File: src/rtl/pll_phase_sequencer_if.sv
// Purpose: bundles the command-side request/status and PLL reconfiguration ports of the phase sequencer.
// Latency: none, wires only.
// Backpressure: none; a request is a one-cycle strobe and busy tells the requester the block is working.
interface pll_phase_sequencer_if;
    // Command processor side
    logic       updatepll;
    logic       pll_clk_src;
    logic [7:0] pll_clk_phase;
    logic       busy;
    logic [7:0] current_phase;
    logic       current_src;
    logic       error;
    // PLL reconfiguration side
    logic       activeclock;
    logic       phasedone;
    logic       scanclk;
    logic [2:0] phasecounterselect;
    logic       phaseupdown;
    logic       phasestep;
    logic       clkswitch;

    // Sequencer view
    modport master (
        input  updatepll, pll_clk_src, pll_clk_phase, activeclock, phasedone,
        output busy, current_phase, current_src, error,
               scanclk, phasecounterselect, phaseupdown, phasestep, clkswitch
    );

    // Environment view: command processor plus PLL
    modport slave (
        output updatepll, pll_clk_src, pll_clk_phase, activeclock, phasedone,
        input  busy, current_phase, current_src, error,
               scanclk, phasecounterselect, phaseupdown, phasestep, clkswitch
    );
endinterface

File: src/rtl/pll_phase_sequencer.sv
// Purpose: walks the PLL input-clock switch and phase-step handshake until it matches the requested src/phase.
// Latency: busy one cycle after updatepll; each phase step spans 2 scanclk periods plus the phasedone round trip.
// Backpressure: one-deep pending slot; a strobe while busy overwrites it and is served right after IDLE.
module pll_phase_sequencer #(
    parameter int       SCAN_DIV       = 4,      // clk cycles per scanclk half-period, >= 2
    parameter logic [2:0] COUNTER_SEL  = 3'b000,
    parameter int       SWITCH_CYCLES  = 8,
    parameter int       TIMEOUT_CYCLES = 4096
) (
    input  logic                   i_clk,
    input  logic                   i_reset,
    pll_phase_sequencer_if.master  if_seq
);

    typedef enum logic [3:0] {
        S_IDLE,
        S_SRC_CHECK,
        S_SWITCH,
        S_SWITCH_WAIT,
        S_PH_CHECK,
        S_STEP_ARM,
        S_STEP_HOLD,
        S_STEP_DONE,
        S_ABORT
    } state_t;

    localparam int SD_W  = (SCAN_DIV > 1) ? $clog2(SCAN_DIV) : 1;
    localparam int TMR_W = $clog2(TIMEOUT_CYCLES + SWITCH_CYCLES + 4 * SCAN_DIV + 2);

    localparam logic [SD_W-1:0]  SD_LAST  = SD_W'(SCAN_DIV - 1);
    localparam logic [TMR_W-1:0] SW_LAST  = TMR_W'(SWITCH_CYCLES - 1);
    localparam logic [TMR_W-1:0] TMO_LAST = TMR_W'(TIMEOUT_CYCLES - 1);
    // Minimum STEP_ARM dwell so a new phaseupdown settles a full half-period before phasestep rises
    localparam logic [TMR_W-1:0] ARM_MIN  = TMR_W'(SCAN_DIV - 1);

    state_t            r_state;
    state_t            w_next;
    logic [SD_W-1:0]   r_scan_cnt;
    logic              r_scanclk;
    logic              r_pd_meta;
    logic              r_pd_sync;
    logic [TMR_W-1:0]  r_tmr;
    logic [1:0]        r_rise_cnt;
    logic              r_pd_low_seen;
    logic              r_arm_guard;
    logic              r_tgt_src;
    logic [7:0]        r_tgt_phase;
    logic              r_pend_vld;
    logic              r_pend_src;
    logic [7:0]        r_pend_phase;
    logic              r_cur_src;
    logic [7:0]        r_cur_phase;
    logic              r_err;
    logic              r_phaseupdown;
    logic              r_phasestep;
    logic              r_clkswitch;

    logic              w_scan_tick;
    logic              w_scan_rise;
    logic              w_scan_fall;
    logic              w_tmo;
    logic              w_dir;
    logic              w_start;
    logic              w_start_pend;
    logic              w_state_chg;

    assign w_scan_tick = (r_scan_cnt == SD_LAST);
    assign w_scan_rise = w_scan_tick & ~r_scanclk;
    assign w_scan_fall = w_scan_tick &  r_scanclk;
    assign w_tmo       = (r_tmr == TMO_LAST);
    assign w_dir       = (r_tgt_phase > r_cur_phase);
    assign w_state_chg = (w_next != r_state);

    // Free-running scanclk divider; ticks mark the cycle whose edge flips scanclk
    always_ff @(posedge i_clk) begin
        if (i_reset) begin
            r_scan_cnt <= '0;
            r_scanclk  <= 1'b0;
        end else if (w_scan_tick) begin
            r_scan_cnt <= '0;
            r_scanclk  <= ~r_scanclk;
        end else begin
            r_scan_cnt <= r_scan_cnt + 1'b1;
        end
    end

    // Two-flop synchronizer for the asynchronous phasedone; idles high like the PLL
    always_ff @(posedge i_clk) begin
        if (i_reset) begin
            r_pd_meta <= 1'b1;
            r_pd_sync <= 1'b1;
        end else begin
            r_pd_meta <= if_seq.phasedone;
            r_pd_sync <= r_pd_meta;
        end
    end

    // Next-state decode; a waiting pending request takes priority over a fresh strobe in IDLE
    always_comb begin
        w_next       = r_state;
        w_start      = 1'b0;
        w_start_pend = 1'b0;
        case (r_state)
            S_IDLE: begin
                if (r_pend_vld) begin
                    w_next       = S_SRC_CHECK;
                    w_start      = 1'b1;
                    w_start_pend = 1'b1;
                end else if (if_seq.updatepll) begin
                    w_next  = S_SRC_CHECK;
                    w_start = 1'b1;
                end
            end
            S_SRC_CHECK:   w_next = (r_tgt_src != r_cur_src) ? S_SWITCH : S_PH_CHECK;
            S_SWITCH:      if (r_tmr == SW_LAST) w_next = S_SWITCH_WAIT;
            S_SWITCH_WAIT: begin
                if (if_seq.activeclock == r_tgt_src) w_next = S_PH_CHECK;
                else if (w_tmo)                      w_next = S_ABORT;
            end
            S_PH_CHECK:    w_next = (r_tgt_phase == r_cur_phase) ? S_IDLE : S_STEP_ARM;
            S_STEP_ARM: begin
                if (w_scan_fall && (!r_arm_guard || (r_tmr >= ARM_MIN))) w_next = S_STEP_HOLD;
            end
            S_STEP_HOLD: begin
                if (w_scan_fall && (r_rise_cnt == 2'd2)) w_next = S_STEP_DONE;
            end
            S_STEP_DONE: begin
                if (r_pd_low_seen && r_pd_sync) w_next = S_PH_CHECK;
                else if (w_tmo)                 w_next = S_ABORT;
            end
            S_ABORT:       w_next = S_IDLE;
            default:       w_next = S_IDLE;
        endcase
    end

    // State register plus per-state bookkeeping, request capture and registered PLL controls
    always_ff @(posedge i_clk) begin
        if (i_reset) begin
            r_state       <= S_IDLE;
            r_tmr         <= '0;
            r_rise_cnt    <= 2'd0;
            r_pd_low_seen <= 1'b0;
            r_arm_guard   <= 1'b0;
            r_tgt_src     <= 1'b0;
            r_tgt_phase   <= 8'd0;
            r_pend_vld    <= 1'b0;
            r_pend_src    <= 1'b0;
            r_pend_phase  <= 8'd0;
            r_cur_src     <= 1'b0;
            r_cur_phase   <= 8'd0;
            r_err         <= 1'b0;
            r_phaseupdown <= 1'b1;
            r_phasestep   <= 1'b0;
            r_clkswitch   <= 1'b0;
        end else begin
            r_state <= w_next;

            // Timer, rise counter and low-seen flag all restart on every state entry
            r_tmr <= w_state_chg ? '0 : r_tmr + 1'b1;
            if (w_state_chg)
                r_rise_cnt <= 2'd0;
            else if ((r_state == S_STEP_HOLD) && w_scan_rise && (r_rise_cnt != 2'd2))
                r_rise_cnt <= r_rise_cnt + 2'd1;
            if (w_state_chg)
                r_pd_low_seen <= 1'b0;
            else if ((r_state == S_STEP_DONE) && !r_pd_sync)
                r_pd_low_seen <= 1'b1;

            // Starting a sequence latches the target and clears the sticky error
            if (w_start) begin
                r_err <= 1'b0;
                if (w_start_pend) begin
                    r_tgt_src   <= r_pend_src;
                    r_tgt_phase <= r_pend_phase;
                end else begin
                    r_tgt_src   <= if_seq.pll_clk_src;
                    r_tgt_phase <= if_seq.pll_clk_phase;
                end
            end

            // A strobe that cannot start directly lands in the pending slot, newest wins
            if (if_seq.updatepll && ((r_state != S_IDLE) || r_pend_vld)) begin
                r_pend_vld   <= 1'b1;
                r_pend_src   <= if_seq.pll_clk_src;
                r_pend_phase <= if_seq.pll_clk_phase;
            end else if (w_start_pend) begin
                r_pend_vld <= 1'b0;
            end

            r_clkswitch <= (w_next == S_SWITCH);

            case (r_state)
                S_SWITCH_WAIT: if (w_next == S_PH_CHECK) r_cur_src <= r_tgt_src;
                S_PH_CHECK: begin
                    if (w_next == S_STEP_ARM) begin
                        r_phaseupdown <= w_dir;
                        r_arm_guard   <= (w_dir != r_phaseupdown);
                    end
                end
                S_STEP_ARM:  if (w_next == S_STEP_HOLD) r_phasestep <= 1'b1;
                S_STEP_HOLD: if (w_next == S_STEP_DONE) r_phasestep <= 1'b0;
                S_STEP_DONE: begin
                    if (w_next == S_PH_CHECK)
                        r_cur_phase <= r_phaseupdown ? r_cur_phase + 8'd1 : r_cur_phase - 8'd1;
                end
                default: ;
            endcase

            // Aborting leaves the tracked src/phase as they were and drops any request to the PLL
            if (w_next == S_ABORT) begin
                r_err       <= 1'b1;
                r_phasestep <= 1'b0;
            end
        end
    end

    assign if_seq.scanclk            = r_scanclk;
    assign if_seq.phasecounterselect = COUNTER_SEL;
    assign if_seq.phaseupdown        = r_phaseupdown;
    assign if_seq.phasestep          = r_phasestep;
    assign if_seq.clkswitch          = r_clkswitch;
    assign if_seq.busy               = (r_state != S_IDLE);
    assign if_seq.current_phase      = r_cur_phase;
    assign if_seq.current_src        = r_cur_src;
    assign if_seq.error              = r_err;

endmodule

File: src/flat_wrapper.sv
// flat-port wrapper written by rule: the top's interface ports become plain ports
module pll_phase_sequencer_flat 
#(
    parameter int       SCAN_DIV       = 4,                                                 
    parameter logic [2:0] COUNTER_SEL  = 3'b000,
    parameter int       SWITCH_CYCLES  = 8,
    parameter int       TIMEOUT_CYCLES = 4096
)
  (i_clk, i_reset, if_seq_updatepll, if_seq_pll_clk_src, if_seq_pll_clk_phase, if_seq_activeclock, if_seq_phasedone, if_seq_busy, if_seq_current_phase, if_seq_current_src, if_seq_error, if_seq_scanclk, if_seq_phasecounterselect, if_seq_phaseupdown, if_seq_phasestep, if_seq_clkswitch);
  pll_phase_sequencer_if if_seq_i ();
  input  logic i_clk;
  input  logic i_reset;
  input wire logic [$bits(if_seq_i.updatepll)-1:0] if_seq_updatepll;
  input wire logic [$bits(if_seq_i.pll_clk_src)-1:0] if_seq_pll_clk_src;
  input wire logic [$bits(if_seq_i.pll_clk_phase)-1:0] if_seq_pll_clk_phase;
  input wire logic [$bits(if_seq_i.activeclock)-1:0] if_seq_activeclock;
  input wire logic [$bits(if_seq_i.phasedone)-1:0] if_seq_phasedone;
  output wire logic [$bits(if_seq_i.busy)-1:0] if_seq_busy;
  output wire logic [$bits(if_seq_i.current_phase)-1:0] if_seq_current_phase;
  output wire logic [$bits(if_seq_i.current_src)-1:0] if_seq_current_src;
  output wire logic [$bits(if_seq_i.error)-1:0] if_seq_error;
  output wire logic [$bits(if_seq_i.scanclk)-1:0] if_seq_scanclk;
  output wire logic [$bits(if_seq_i.phasecounterselect)-1:0] if_seq_phasecounterselect;
  output wire logic [$bits(if_seq_i.phaseupdown)-1:0] if_seq_phaseupdown;
  output wire logic [$bits(if_seq_i.phasestep)-1:0] if_seq_phasestep;
  output wire logic [$bits(if_seq_i.clkswitch)-1:0] if_seq_clkswitch;
  assign if_seq_i.updatepll = if_seq_updatepll;
  assign if_seq_i.pll_clk_src = if_seq_pll_clk_src;
  assign if_seq_i.pll_clk_phase = if_seq_pll_clk_phase;
  assign if_seq_i.activeclock = if_seq_activeclock;
  assign if_seq_i.phasedone = if_seq_phasedone;
  assign if_seq_busy = if_seq_i.busy;
  assign if_seq_current_phase = if_seq_i.current_phase;
  assign if_seq_current_src = if_seq_i.current_src;
  assign if_seq_error = if_seq_i.error;
  assign if_seq_scanclk = if_seq_i.scanclk;
  assign if_seq_phasecounterselect = if_seq_i.phasecounterselect;
  assign if_seq_phaseupdown = if_seq_i.phaseupdown;
  assign if_seq_phasestep = if_seq_i.phasestep;
  assign if_seq_clkswitch = if_seq_i.clkswitch;
  pll_phase_sequencer #(.SCAN_DIV(SCAN_DIV), .COUNTER_SEL(COUNTER_SEL), .SWITCH_CYCLES(SWITCH_CYCLES), .TIMEOUT_CYCLES(TIMEOUT_CYCLES)) u_core (.i_clk(i_clk), .i_reset(i_reset), .if_seq(if_seq_i));
endmodule
File: config.mk
export PLATFORM = ihp-sg13g2
export DESIGN_NAME = pll_phase_sequencer_flat
export DESIGN_NICKNAME = d
export VERILOG_FILES = /design/src/rtl/pll_phase_sequencer_if.sv /design/src/rtl/pll_phase_sequencer.sv /design/src/flat_wrapper.sv
export SDC_FILE = /design/constraint.sdc
export NUM_CORES = 1
export LEC_CHECK = 0
export ABC_AREA = 1
export BUFFER_PORTS_ARGS = -buffer_cell sg13g2_buf_2
export CAP_MARGIN = 20
export CELL_PAD_IN_SITES_DETAIL_PLACEMENT = 1
export CELL_PAD_IN_SITES_GLOBAL_PLACEMENT = 2
export CORE_MARGIN = 20
export CORE_UTILIZATION = 41
export DETAILED_ROUTE_END_ITERATION = 16
export HOLD_SLACK_MARGIN = 0.05
export PLACE_DENSITY_LB_ADDON = 0.1
export REMOVE_ABC_BUFFERS = 1
export SYNTH_ARGS = -nofsm -noshare
export SYNTH_HDL_FRONTEND = slang
export SYNTH_SLANG_ARGS = --single-unit
File: constraint.sdc
create_clock -name i_clk -period 3.7 [get_ports i_clk]
set_clock_uncertainty 0.2 [all_clocks]
set_input_delay 0.74 -clock i_clk [delete_from_list [all_inputs] [get_ports i_clk]]
set_output_delay 0.74 -clock i_clk [all_outputs]
set_load 0.005 [all_outputs]
==> results.md <==
* routed wire length: 11.00 mm
* input/output buffers: 28
* Yosys top cell area share: 0.4860
* core occupancy in the finished layout: 0.5159
* detailed-routing iteration count for the pre-antenna-repair pass: 4
* Final Instance Count excl. Fillers: 518
* worst min path class: reg2reg
* chip width: 159.4 µm
* setup repair after global routing missed its margin: false
* detailed-route vias per instance: 5.394
* detailed-route via count: 2794
* type of element capturing the critical path: register
* P_leak: 385.1 nW
* estimated wirelength of the detail-placed design: 8.485 mm
* initial antenna violation count: 0
* Post-CTS Hold Buffers: 0
* die boundary height: 159.4 µm
* worst path setup slack after routing: 1.055 ns
* power density normalized to cell area: 295.5 nW/µm²
* initial standard-cell utilization of the core: 0.4331
* largest area contributor in the netlist: sg13g2_dfrbpq_1
* first-pass GRT wire length: 18.08 mm
* number of well taps: 0
* Final Total Pwr: 2.058 mW
* remaining number of nets flagged by the antenna check after routing: 0
* pins over their fanout limit: 1
* Fmax achieved: 0.3781 GHz
* antenna diode instance count: 0
* CTS tree: done
* count of yosys warnings during synthesis: 1
* wire length per cell after detailed routing: 21.24 µm
* launching element type of the critical path: register
* number of filler cells placed in the layout: 977
* number of synthesized register bits: 58
* Die Outline Area: 25410 µm²
* number of hold violations in the final report: 0
* arrival time at the worst endpoint: 2.65 ns
* post-cts repair resize count: 0
* max-cap violation count: 0
* leading cell types by total area after synthesis: sg13g2_dfrbpq_1 (49%), sg13g2_nand2_1 (6.8%), sg13g2_o21ai_1 (5.9%)
* clock transition time at the flip-flop clock pins of the worst setup and hold paths: 0.03 ns
* fraction of final layout cells with drive strength greater than 1: 0.1023
* failing checks: max-fanout violations
* number of buffers created by CTS: 17
* ratio of final minimum period to clock period: 0.7147
* Max H-tree Level: 4
* largest net degree at the start of global routing: 17
* primary flip-flop cell chosen by synthesis mapping: sg13g2_dfrbpq_1
* worst-skew pair later-pin latency: 0.33 ns
* via count of the first global-routing pass: 3030
* row count: 30
* Syn-to-layout area delta: 19.12%
* Final Setup Violations: 0
* global-route total usage across every layer: 0.06189
* Setup TNS: 0 ns
* Max Transition Viols Final: 0
* maximum resistive drop on vdd: 3.261 mV
* # IOs: 32
* Final Net Count: 528
* number of setup buffers added after CTS: 0
* min cycle time layout: 2.645 ns
* commonest cells after routing, fill and taps aside: sg13g2_dfrbpq_1 (58), sg13g2_tiehi (58), sg13g2_nand2_1 (55), sg13g2_inv_1 (52), sg13g2_nor2_1 (42)
* final weighted congestion in routability-driven placement: 0.5058
* clock sink count: 58
* startpoint-to-endpoint class of the critical path: reg2reg
* Synth Area per Inst: 14.47 µm²
* critical path data required time: 3.70 ns
* synthesized area: 5846 µm²
* number of placed cells counting well taps: 495
* worst slew slack as a fraction of its limit: 0.8300
* critical path peak fanout: 8
* instance count of the mapped netlist: 404
* drt first-iter violations: 113
* register area share after synthesis: 0.4860
* CTS Root Buffer Type: sg13g2_buf_4
* worst-margin pin slew: 0.4263 ns
* placeable core region: 13500 µm²
* remaining global-route overflow: 0
* number of library cell types mapped by synthesis: 29
* run status: finished with violations
* placement-stage worst setup slack: 1.056 ns
* largest buffer count on any clock path: 2
* Remaining DRCs: 0
## power breakdown
group	internal, mW	switching, mW
combinational	0.164	0.319
sequential	1.00	0.0525
clock	0.330	0.192
## cells in the mapped netlist (3+ instances only)
cell and count:
sg13g2_a21oi_1 30, sg13g2_a22oi_1 3, sg13g2_buf_1 11, sg13g2_dfrbpq_1 58
sg13g2_inv_1 46, sg13g2_nand2_1 55, sg13g2_nand2b_1 14, sg13g2_nand3_1 17
sg13g2_nand3b_1 5, sg13g2_nand4_1 9, sg13g2_nor2_1 42, sg13g2_nor2b_1 6
sg13g2_nor3_1 25, sg13g2_nor3_2 4, sg13g2_nor4_1 5, sg13g2_o21ai_1 38
sg13g2_xnor2_1 22
## cell families (layout without fill, tap and decap cells)
logic type                Yosys count  after routing  share of synthesized area
AOI/OAI and AO/OA                  72             72                     0.1133
DFF                                58             58                     0.4860
other                               2             61                   0.002483
buffers and inverters              60            115                    0.06332
xor gates and xnor gates           24             24                    0.05959
and+or+nand+nor                   188            188                     0.2753
## worst max-delay path, stage by stage (launching register included)
cell and delay (ns):
sg13g2_dfrbpq_1 0.21, sg13g2_nand3_1 0.24, sg13g2_nor3_2 0.16, sg13g2_nand4_1 0.28, sg13g2_nor3_2 0.17, sg13g2_nand4_1 0.31, sg13g2_nand3b_1 0.14, sg13g2_nand2_2 0.10
sg13g2_nor2_2 0.09, sg13g2_xnor2_1 0.17, sg13g2_buf_1 0.17, sg13g2_buf_1 0.20, sg13g2_nor3_1 0.08
## flip-flops by register name, summed over array words and instances, names as in the netlist
register / count
u_core.if_seq.error: 1
u_core.if_seq.clkswitch: 1
u_core.r_scan_cnt: 2
u_core.r_tgt_phase: 8
u_core.r_tgt_src: 1
u_core.if_seq.phaseupdown: 1
u_core.r_pend_phase: 8
u_core.r_pd_meta: 1
u_core.r_arm_guard: 1
u_core.if_seq.current_phase: 8
u_core.r_pend_vld: 1
u_core.if_seq.scanclk: 1
u_core.if_seq.current_src: 1
u_core.r_pend_src: 1
u_core.r_rise_cnt: 2
u_core.r_tmr: 13
u_core.if_seq.phasestep: 1
u_core.r_pd_sync: 1
u_core.r_pd_low_seen: 1
u_core.r_state: 4
## metal layers
metal / GRT usage / wire length, µm / up-vias
Metal5: 0 / 0 / -
Metal1: - / - / 1530
Metal4: 0 / 84 / 0
Metal2: 0.1481 / 5775 / 1241
Metal3: 0.1042 / 5143 / 23
## metrics by stage
step                      cell area [µm²]  hold WS, ns
after global placement               6539      0.05541
after floorplan                      6162      0.04489
after detailed placement             6539      0.05904
after global routing                 6964      0.08634
after CTS                            6964      0.07053
final                                6964      0.06767
## final timing paths
path	start	end	cells after the start	slack (ns)
max reg2reg	u_core.r_tmr[0]$_SDFF_PP0_	u_core.r_tmr[9]$_SDFF_PP0_	12	1.06
min	u_core.r_pd_meta$_SDFF_PP1_	u_core.r_pd_sync$_SDFF_PP1_	1	0.07
min reg2reg	u_core.r_pd_meta$_SDFF_PP1_	u_core.r_pd_sync$_SDFF_PP1_	1	0.07
max	u_core.r_tmr[0]$_SDFF_PP0_	u_core.r_tmr[9]$_SDFF_PP0_	12	1.06
## final cells by class
cell class                      count  area (µm²)  area share
Tie cell                           61       442.7     0.06357
Clock inverter                      6       32.66    0.004690
Timing Repair Buffer               45       377.4     0.05419
Multi-Input combinational cell    284        2620      0.3762
Sequential cell                    58        2841      0.4080
Inverter                           47       257.6     0.03700
Clock buffer                       17       391.9     0.05628
(Power assumes the default switching activity.)
